===== config.mk =====
export PLATFORM = asap7
export DESIGN_NAME = control_sequencer
export DESIGN_NICKNAME = d
export VERILOG_FILES = /design/src/rtl/control_sequencer.sv
export SDC_FILE = /design/constraint.sdc
export NUM_CORES = 1
export LEC_CHECK = 0
export BUFFER_PORTS_ARGS = -buffer_cell BUFx2_ASAP7_75t_R
export CORE_MARGIN = 1
export CORE_UTILIZATION = 36
export CORNER = WC
export CTS_CLUSTER_DIAMETER = 8
export DETAILED_ROUTE_END_ITERATION = 10
export PLACE_DENSITY_LB_ADDON = 0.1
export SLEW_MARGIN = 20
export SYNTH_ARGS = -nofsm -noshare
export SYNTH_HDL_FRONTEND = slang
export SYNTH_SLANG_ARGS = --single-unit
export TNS_END_PERCENT = 10

===== constraint.sdc =====
# times in ps, capacitances in fF
create_clock -name Clock -period 435 [get_ports Clock]
set_input_delay 21.75 -clock Clock [delete_from_list [all_inputs] [get_ports Clock]]
set_output_delay 21.75 -clock Clock [all_outputs]
set_load 2 [all_outputs]

===== src/rtl/control_sequencer.sv =====
// Hardwired control unit for the datapath: sequences fetch (T0..T2) and the
// ALU/MUL/DIV execute steps (T3..T6), deriving strobes from state and IR.
module control_sequencer #(
    parameter int REG_SEL_W  = 4,
    parameter bit CONTINUOUS = 1'b1
) (
    input  logic                 Clock,
    input  logic                 Clear,
    input  logic                 Run,
    input  logic [31:0]          IR,
    output logic                 PCout,
    output logic                 Zhiout,
    output logic                 Zlowout,
    output logic                 MDRout,
    output logic                 HIout,
    output logic                 LOout,
    output logic                 MARin,
    output logic                 Zin,
    output logic                 PCin,
    output logic                 MDRin,
    output logic                 IRin,
    output logic                 Yin,
    output logic                 HIin,
    output logic                 LOin,
    output logic                 IncPC,
    output logic                 Read,
    output logic                 ADD,
    output logic                 SUB,
    output logic                 AND,
    output logic                 OR,
    output logic                 MUL,
    output logic                 DIV,
    output logic                 Rout_en,
    output logic [REG_SEL_W-1:0] Rout_sel,
    output logic                 Rin_en,
    output logic [REG_SEL_W-1:0] Rin_sel,
    output logic                 busy,
    output logic                 done,
    output logic                 illegal
);

    typedef enum logic [3:0] {
        S_IDLE, S_T0, S_T1, S_T2, S_T3, S_T4, S_T5, S_T6, S_ILLEGAL
    } state_t;

    state_t state_q, state_d;

    logic [4:0] opcode;
    logic [3:0] ra, rb, rc;
    logic       op_add, op_sub, op_and, op_div, op_mul, op_or;
    logic       legal, is_muldiv;
    logic       unused_ir;

    assign opcode    = IR[31:27];
    assign ra        = IR[26:23];
    assign rb        = IR[22:19];
    assign rc        = IR[18:15];
    assign unused_ir = ^IR[14:0];

    assign op_add    = (opcode == 5'b00000);
    assign op_sub    = (opcode == 5'b00001);
    assign op_and    = (opcode == 5'b00010);
    assign op_div    = (opcode == 5'b00011);
    assign op_mul    = (opcode == 5'b00100);
    assign op_or     = (opcode == 5'b00101);
    assign legal     = op_add | op_sub | op_and | op_div | op_mul | op_or;
    assign is_muldiv = op_mul | op_div;

    always_ff @(posedge Clock) begin
        if (Clear) begin
            state_q <= S_IDLE;
        end else begin
            state_q <= state_d;
        end
    end

    always_comb begin
        state_d  = state_q;
        PCout    = 1'b0;
        Zhiout   = 1'b0;
        Zlowout  = 1'b0;
        MDRout   = 1'b0;
        HIout    = 1'b0;
        LOout    = 1'b0;
        MARin    = 1'b0;
        Zin      = 1'b0;
        PCin     = 1'b0;
        MDRin    = 1'b0;
        IRin     = 1'b0;
        Yin      = 1'b0;
        HIin     = 1'b0;
        LOin     = 1'b0;
        IncPC    = 1'b0;
        Read     = 1'b0;
        ADD      = 1'b0;
        SUB      = 1'b0;
        AND      = 1'b0;
        OR       = 1'b0;
        MUL      = 1'b0;
        DIV      = 1'b0;
        Rout_en  = 1'b0;
        Rout_sel = '0;
        Rin_en   = 1'b0;
        Rin_sel  = '0;
        busy     = 1'b1;
        done     = 1'b0;
        illegal  = 1'b0;

        unique case (state_q)
            S_IDLE: begin
                busy = 1'b0;
                if (Run) state_d = S_T0;
            end
            S_T0: begin
                PCout   = 1'b1;
                MARin   = 1'b1;
                IncPC   = 1'b1;
                Zin     = 1'b1;
                state_d = S_T1;
            end
            S_T1: begin
                Zlowout = 1'b1;
                PCin    = 1'b1;
                Read    = 1'b1;
                MDRin   = 1'b1;
                state_d = S_T2;
            end
            // IR is still loading here, so decoding waits until T3.
            S_T2: begin
                MDRout  = 1'b1;
                IRin    = 1'b1;
                state_d = S_T3;
            end
            S_T3: begin
                if (legal) begin
                    Rout_en  = 1'b1;
                    Rout_sel = REG_SEL_W'(rb);
                    Yin      = 1'b1;
                    state_d  = S_T4;
                end else begin
                    state_d  = S_ILLEGAL;
                end
            end
            S_T4: begin
                Rout_en  = 1'b1;
                Rout_sel = REG_SEL_W'(rc);
                Zin      = 1'b1;
                ADD      = op_add;
                SUB      = op_sub;
                AND      = op_and;
                OR       = op_or;
                MUL      = op_mul;
                DIV      = op_div;
                state_d  = S_T5;
            end
            S_T5: begin
                Zlowout = 1'b1;
                if (is_muldiv) begin
                    LOin    = 1'b1;
                    state_d = S_T6;
                end else begin
                    Rin_en  = 1'b1;
                    Rin_sel = REG_SEL_W'(ra);
                    done    = 1'b1;
                    state_d = (CONTINUOUS && Run) ? S_T0 : S_IDLE;
                end
            end
            S_T6: begin
                Zhiout  = 1'b1;
                HIin    = 1'b1;
                done    = 1'b1;
                state_d = (CONTINUOUS && Run) ? S_T0 : S_IDLE;
            end
            S_ILLEGAL: begin
                busy    = 1'b0;
                illegal = 1'b1;
            end
            default: begin
                busy    = 1'b0;
                state_d = S_IDLE;
            end
        endcase
    end

endmodule


==> results.cfg, run 1 <==
[cts]
clockRootBuffer = BUFx2_ASAP7_75t_R
post-cts-setup-buffer-count = 0
cts_num_sinks = 4
cts_made_buffers = 3
worst_skew_pair.late_latency_ps = 50
cts-htree-levels = 1
ctsLongestPathBuffers = 2
clkSlewWorstSetupHoldPaths_ps = 14
tritoncts = done

[finish]
finish.net_count = 162
most_common_cell_after_layout_fill_and_taps_aside = BUFx2_ASAP7_75t_R
register_with_the_highest_flop_count = state_q
final_cell_count_no_fill = 159
area_growth_syn_to_layout_pct = 52.4
utilization_pct = 57.4
final_design_area_no_fill_um2 = 12.4
largest_register_ffs = 4
n_fill_cell = 141
biggestRegsByFlops = state_q: 4 flops
final_cell_mix = BUFx2_ASAP7_75t_R, AND2x2_ASAP7_75t_R, INVx1_ASAP7_75t_R, AND3x1_ASAP7_75t_R
drive_above_1_share_pct = 70.4
diodes = 0

[place]
port_buffer_count = 52
routabilityCongestion = 0.489
numPlacedInstances = 155
placed_area_um2 = 12.1
dpl.hpwl_um = 190

[timing]
finalSetupTns_ps = 0
rsz0062_at_grt = false
slew_violations = 0
setup_viol_count_final = 0
max_freq_mhz = 2440
max_slew_margin_pct = 64.3
period_minus_slack_ps = 411
fin_skew_ps = 2.02
final_min_period_over_clock_period_pct = 94.4
final-hold-violation-count = 0
tightest_pin_transition_ps = 114

[logic_synthesis]
ys_seq_area_share_pct = 14.4
dominant_cell_type_by_area_after_synthesis = DFFHQNx1_ASAP7_75t_R
synth-warning-count = 1
async_reset_ff_share_pct = 0
synthesized_instance_count = 78
post_synthesis_cell_area_um2 = 8.12
postSynthRegisterBits = 4
yosys_most_used_dff = DFFHQNx1_ASAP7_75t_R
yosysTopAreaCellShare_pct = 14.4
synth_cell_types = 26
post_synth_main_area_contributors = DFFHQNx1_ASAP7_75t_R, AND2x2_ASAP7_75t_R, BUFx2_ASAP7_75t_R
synthesis.area_per_instance_um2 = 0.104

[global_routing]
grt_overflow = 0
global_route.usage.total_pct = 5.58
global_route_wire_length_before_repair_um = 328
grt_pass1_vias = 869
maximum_number_of_pins_on_one_net_before_global_route_repair = 10

[die]
core_region_area_um2 = 21.6
floorplan.initialDensity_pct = 37.7
dieArea_um2 = 45.5
floorplan.rows = 17
die_x_um = 6.75
boundaryPins = 70
chipHeight_um = 6.75

[critical_path]
startpoint = state_q[3]
critPathBufInv = 1
cp_top_family = simple AND/OR/NAND/NOR gates
critical_path.endpoint_type = output pin
worst_ep_required_time_ps = 413
critical_path.cell_chain = AND2x2 -> AND3x4 -> AND3x2 -> AND3x2 -> BUFx2
worst-path-max-fanout = 9
r2r_cells = 5
criticalPathCategory = flip-flop to output pin
worst-endpoint-arrival_ps = 389
rrSetupSlack_ps = 127
critPathMaxStageDelay_ps = 112
critPathSlowestCell = DFFHQNx1_ASAP7_75t_R
path_common_cell = AND3x2_ASAP7_75t_R
crit-reg2reg-capture = state_q[0]
path_depth = 5
worstReg2RegStart = state_q[1]
crit_path_start_kind = flip-flop

[routing]
viasPerCell = 5.40
drt_pass1_iterations = 2
drc_errors = 0
drt_wl_total_um = 212
dr_total_vias = 859
drt_iter0_markers = 11
antenna_violating_nets_left = 0
wl_per_cell_um = 1.33

[run]
cap_viol_max_count = 0

[power]
switchingPower_uw = 11.1
powerDensity_nw_per_um2 = 2670
power.static_leakage_uw = 0.202
switching_share_pct = 33.6
ir_worst_vdd_mv = 0.942
share_comb_of_total_power_pct = 43.3
clock_power_share_pct = 26.2
internal_power_uw = 21.8
sequentialPowerShare_pct = 30.5

[run_status]
result_of_the_run = finished, final reports clean

[min_path]
whs_endpoint = state_q[3]
hold_path_startpoint = Clear
hold_class = input port to flip-flop
min_delay_path_depth = 3
per-stage QoR:
| step | setup slack [ps] | hold slack, ps | total power [µW] |
|---|---|---|---|
| floorplan | 100 | 13.1 | 19.8 |
| global placement | 80.4 | 42.3 | 24.4 |
| detailed placement | 79.2 | 42.2 | 24.6 |
| CTS | 24.1 | 11.3 | 33.2 |
| global route | 11.7 | 10.8 | 34.2 |
| finish | 24.5 | 11.4 | 33.1 |
cells by family (layout without fill, tap and decap cells):
family | Yosys count | in the layout | synth area share, %
AO/OA/AOI/OAI | 14 | 14 | 19.6
buffers and inverters | 21 | 67 | 17.8
flip-flops | 4 | 4 | 14.4
other | 1 | 2 | 0.539
AND/OR/NAND/NOR | 38 | 38 | 47.8
tightest hold or removal path: cells and delay by family:
family / cells / cell delay [ps]
buffers and inverters: 2 / 45
AOI/OAI and AO/OA: 1 / 12
routing by layer:
| layer | track usage, % | up-vias | wire, µm |
|---|---|---|---|
| M7 | 0 | - | 0 |
| M6 | 0 | 0 | 0 |
| M5 | 2.86 | 0 | 20 |
| M4 | 3.66 | 25 | 33 |
| M3 | 10.7 | 63 | 89 |
| M2 | 10.4 | 424 | 69 |
| M1 | - | 347 | - |
power by group through the flow:
| stage | logic, µW | registers, µW | clock network (µW) |
|---|---|---|---|
| final | 14.3 | 10.1 | 8.65 |
| after global routing | 15.0 | 10.1 | 9.07 |
| after CTS | 14.4 | 10.1 | 8.69 |
| after detailed placement | 14.3 | 10.3 | 0 |
| after global placement | 14.1 | 10.3 | 0 |
| after floorplan | 9.78 | 10.1 | 0 |
repair_timing:
item | in CTS | in global routing
setup endpoints to repair | 0 | 0
hold buffers | 1 | 0
resized for setup | 0 | 0
hold endpoints to repair | 1 | 0
final cells by class:
class	count	area, µm²	share of cell area (%)
Clock buffer	3	0.219	1.77
Inverter	8	0.365	2.94
Multi-Input combinational cell	52	5.47	44.2
Sequential cell	4	1.17	9.42
Tap cell	34	0.991	8.01
Tie cell	2	0.0875	0.707
Timing Repair Buffer	56	4.08	33.0
how the worst max path moves through the flow:
stage               endpoint
finish                   SUB
global route             DIV
CTS                      SUB
detailed placement       SUB
global placement         SUB
floorplan                AND
cells in the mapped netlist (2+ instances only):
cell / instances
DFFHQNx1_ASAP7_75t_R: 4
NAND2x1_ASAP7_75t_R: 3
AND4x1_ASAP7_75t_R: 2
AO22x2_ASAP7_75t_R: 4
AND3x1_ASAP7_75t_R: 6
AO21x1_ASAP7_75t_R: 3
AND3x2_ASAP7_75t_R: 4
BUFx2_ASAP7_75t_R: 10
AND2x2_ASAP7_75t_R: 9
INVx1_ASAP7_75t_R: 7
OR3x1_ASAP7_75t_R: 2
OA21x2_ASAP7_75t_R: 5
AOI21x1_ASAP7_75t_R: 2
NOR2x1_ASAP7_75t_R: 5
(Power assumes the default switching activity.)
==> inputs of run 2 (changes only) <==
Settings changed: CORE_UTILIZATION 36 to 25, CTS_CLUSTER_DIAMETER 8 to 10, SKIP_CTS_REPAIR_TIMING from default to 1.
==> results.cfg, run 2 (same netlist as run 1, synthesis figures left out) <==
[finish]
register_area_um2 = 1.17
largest_register_ffs = 4
biggestRegsByFlops = state_q: 4 flops
n_fill_cell = 174
final_cell_mix = BUFx2_ASAP7_75t_R, AND2x2_ASAP7_75t_R, INVx1_ASAP7_75t_R, AND3x1_ASAP7_75t_R
register_with_the_highest_flop_count = state_q
most_common_cell_after_layout_fill_and_taps_aside = BUFx2_ASAP7_75t_R
area_growth_syn_to_layout_pct = 54.6
finish.net_count = 162
multi_input_area_um2 = 5.47
final_design_area_no_fill_um2 = 12.6
utilization_pct = 41.0
drive_above_1_share_pct = 70.4
diodes = 0

[global_routing]
global_route_wire_length_before_repair_um = 349
global_route.usage.total_pct = 4.55
grt_overflow = 0
grt_pass1_vias = 831
maximum_number_of_pins_on_one_net_before_global_route_repair = 10

[routing]
drt_pass1_iterations = 2
viasPerCell = 4.92
dr_total_vias = 812
drt_wl_total_um = 213
m4_length_um = 38
drt_iter0_markers = 7
top_layer_reached_by_signal_wires = M5
antenna_violating_nets_left = 0
wl_m2_um = 83
drc_errors = 0
dr_wl_m3_um = 76
wl_per_cell_um = 1.29

[critical_path]
worst-endpoint-arrival_ps = 386
worst-path-max-fanout = 6
criticalPathCategory = flip-flop to output pin
worst_ep_required_time_ps = 413
crit_path_start_kind = flip-flop
critical_path.endpoint_type = output pin

[timing]
setup_viol_count_final = 0
finalSetupTns_ps = 0
final_min_period_over_clock_period_pct = 93.8
max_slew_margin_pct = 64.1
tightest_pin_transition_ps = 115
slew_violations = 0
final-hold-violation-count = 0
rsz0062_at_grt = false
fin_skew_ps = 2.68
period_minus_slack_ps = 408
max_freq_mhz = 2450

[cts]
cts-htree-levels = 1
tritoncts = done
clkSlewWorstSetupHoldPaths_ps = 13
worst_skew_pair.late_latency_ps = 51
clockRootBuffer = BUFx2_ASAP7_75t_R
ctsLongestPathBuffers = 2
cts_num_sinks = 4
cts_made_buffers = 3

[place]
placed_area_um2 = 12.3
port_buffer_count = 52
routabilityCongestion = 0.515
dpl.hpwl_um = 187

[die]
chipHeight_um = 7.70
dieArea_um2 = 59.3
core_region_area_um2 = 30.6
boundaryPins = 70
floorplan.rows = 20
floorplan.initialDensity_pct = 26.5
die_x_um = 7.70

[min_path]
hold_class = input port to flip-flop

[power]
p_total_uw = 33.0
ir_worst_vdd_mv = 1.37
power.static_leakage_uw = 0.202
powerDensity_nw_per_um2 = 2630

[run]
cap_viol_max_count = 0

[run_status]
result_of_the_run = finished, final reports clean
[run 2: cell counts in the layout (fill, tap and decap cells not counted)]
No cell type changed its count.
[run 2: per-layer routing]
layer,vias up,GRT usage (%)
M4,20,3.82
M2,381,9.17
M1,347,-
M6,0,0
M3,64,7.08
M7,-,0
M5,0,2.74
[run 2: final cells by class]
type	count	share of cell area [%]
multi-input combinational	52	43.6
timing repair buffer	56	32.5
sequential	4	9.29
tap	40	9.29
inverter	8	2.90
clock buffer	3	1.74
tie	2	0.697
[run 2: through the flow]
stage	worst slack [ps]	std cells	hold WS, ps
after CTS	24.1	164	-11.6
after floorplan	100	79	13.1
after detailed placement	79.4	161	42.4
after global routing	10.4	165	11.4
final	26.9	165	10.5
after global placement	76.7	161	42.3
[run 2: critical path, cell delays in order (launching register included)]
cell                  delay (ps)
DFFHQNx1_ASAP7_75t_R         103
BUFx2_ASAP7_75t_R             53
NAND2x1_ASAP7_75t_R           25
OR3x1_ASAP7_75t_R             50
NOR2x1_ASAP7_75t_R            34
OR2x2_ASAP7_75t_R             40
BUFx2_ASAP7_75t_R             30
[run 2: power by group]
group          switching (µW)  internal (µW)  total (µW)  leakage, µW
combinational            7.10           6.97        14.3        0.189
clock                    3.31           5.39        8.70      0.00283
sequential              0.669           9.41        10.1       0.0105
total                    11.1           21.8        33.0        0.202
[run 2: final timing paths]
check                           startpoint    endpoint  slack, ps  cells past startpoint
worst min register to register  state_q[2]  state_q[3]        144                      3
worst min-delay path                 Clear  state_q[3]         10                      3
worst max register to register  state_q[3]  state_q[0]        123                      4
worst max-delay path            state_q[3]        done         27                      6
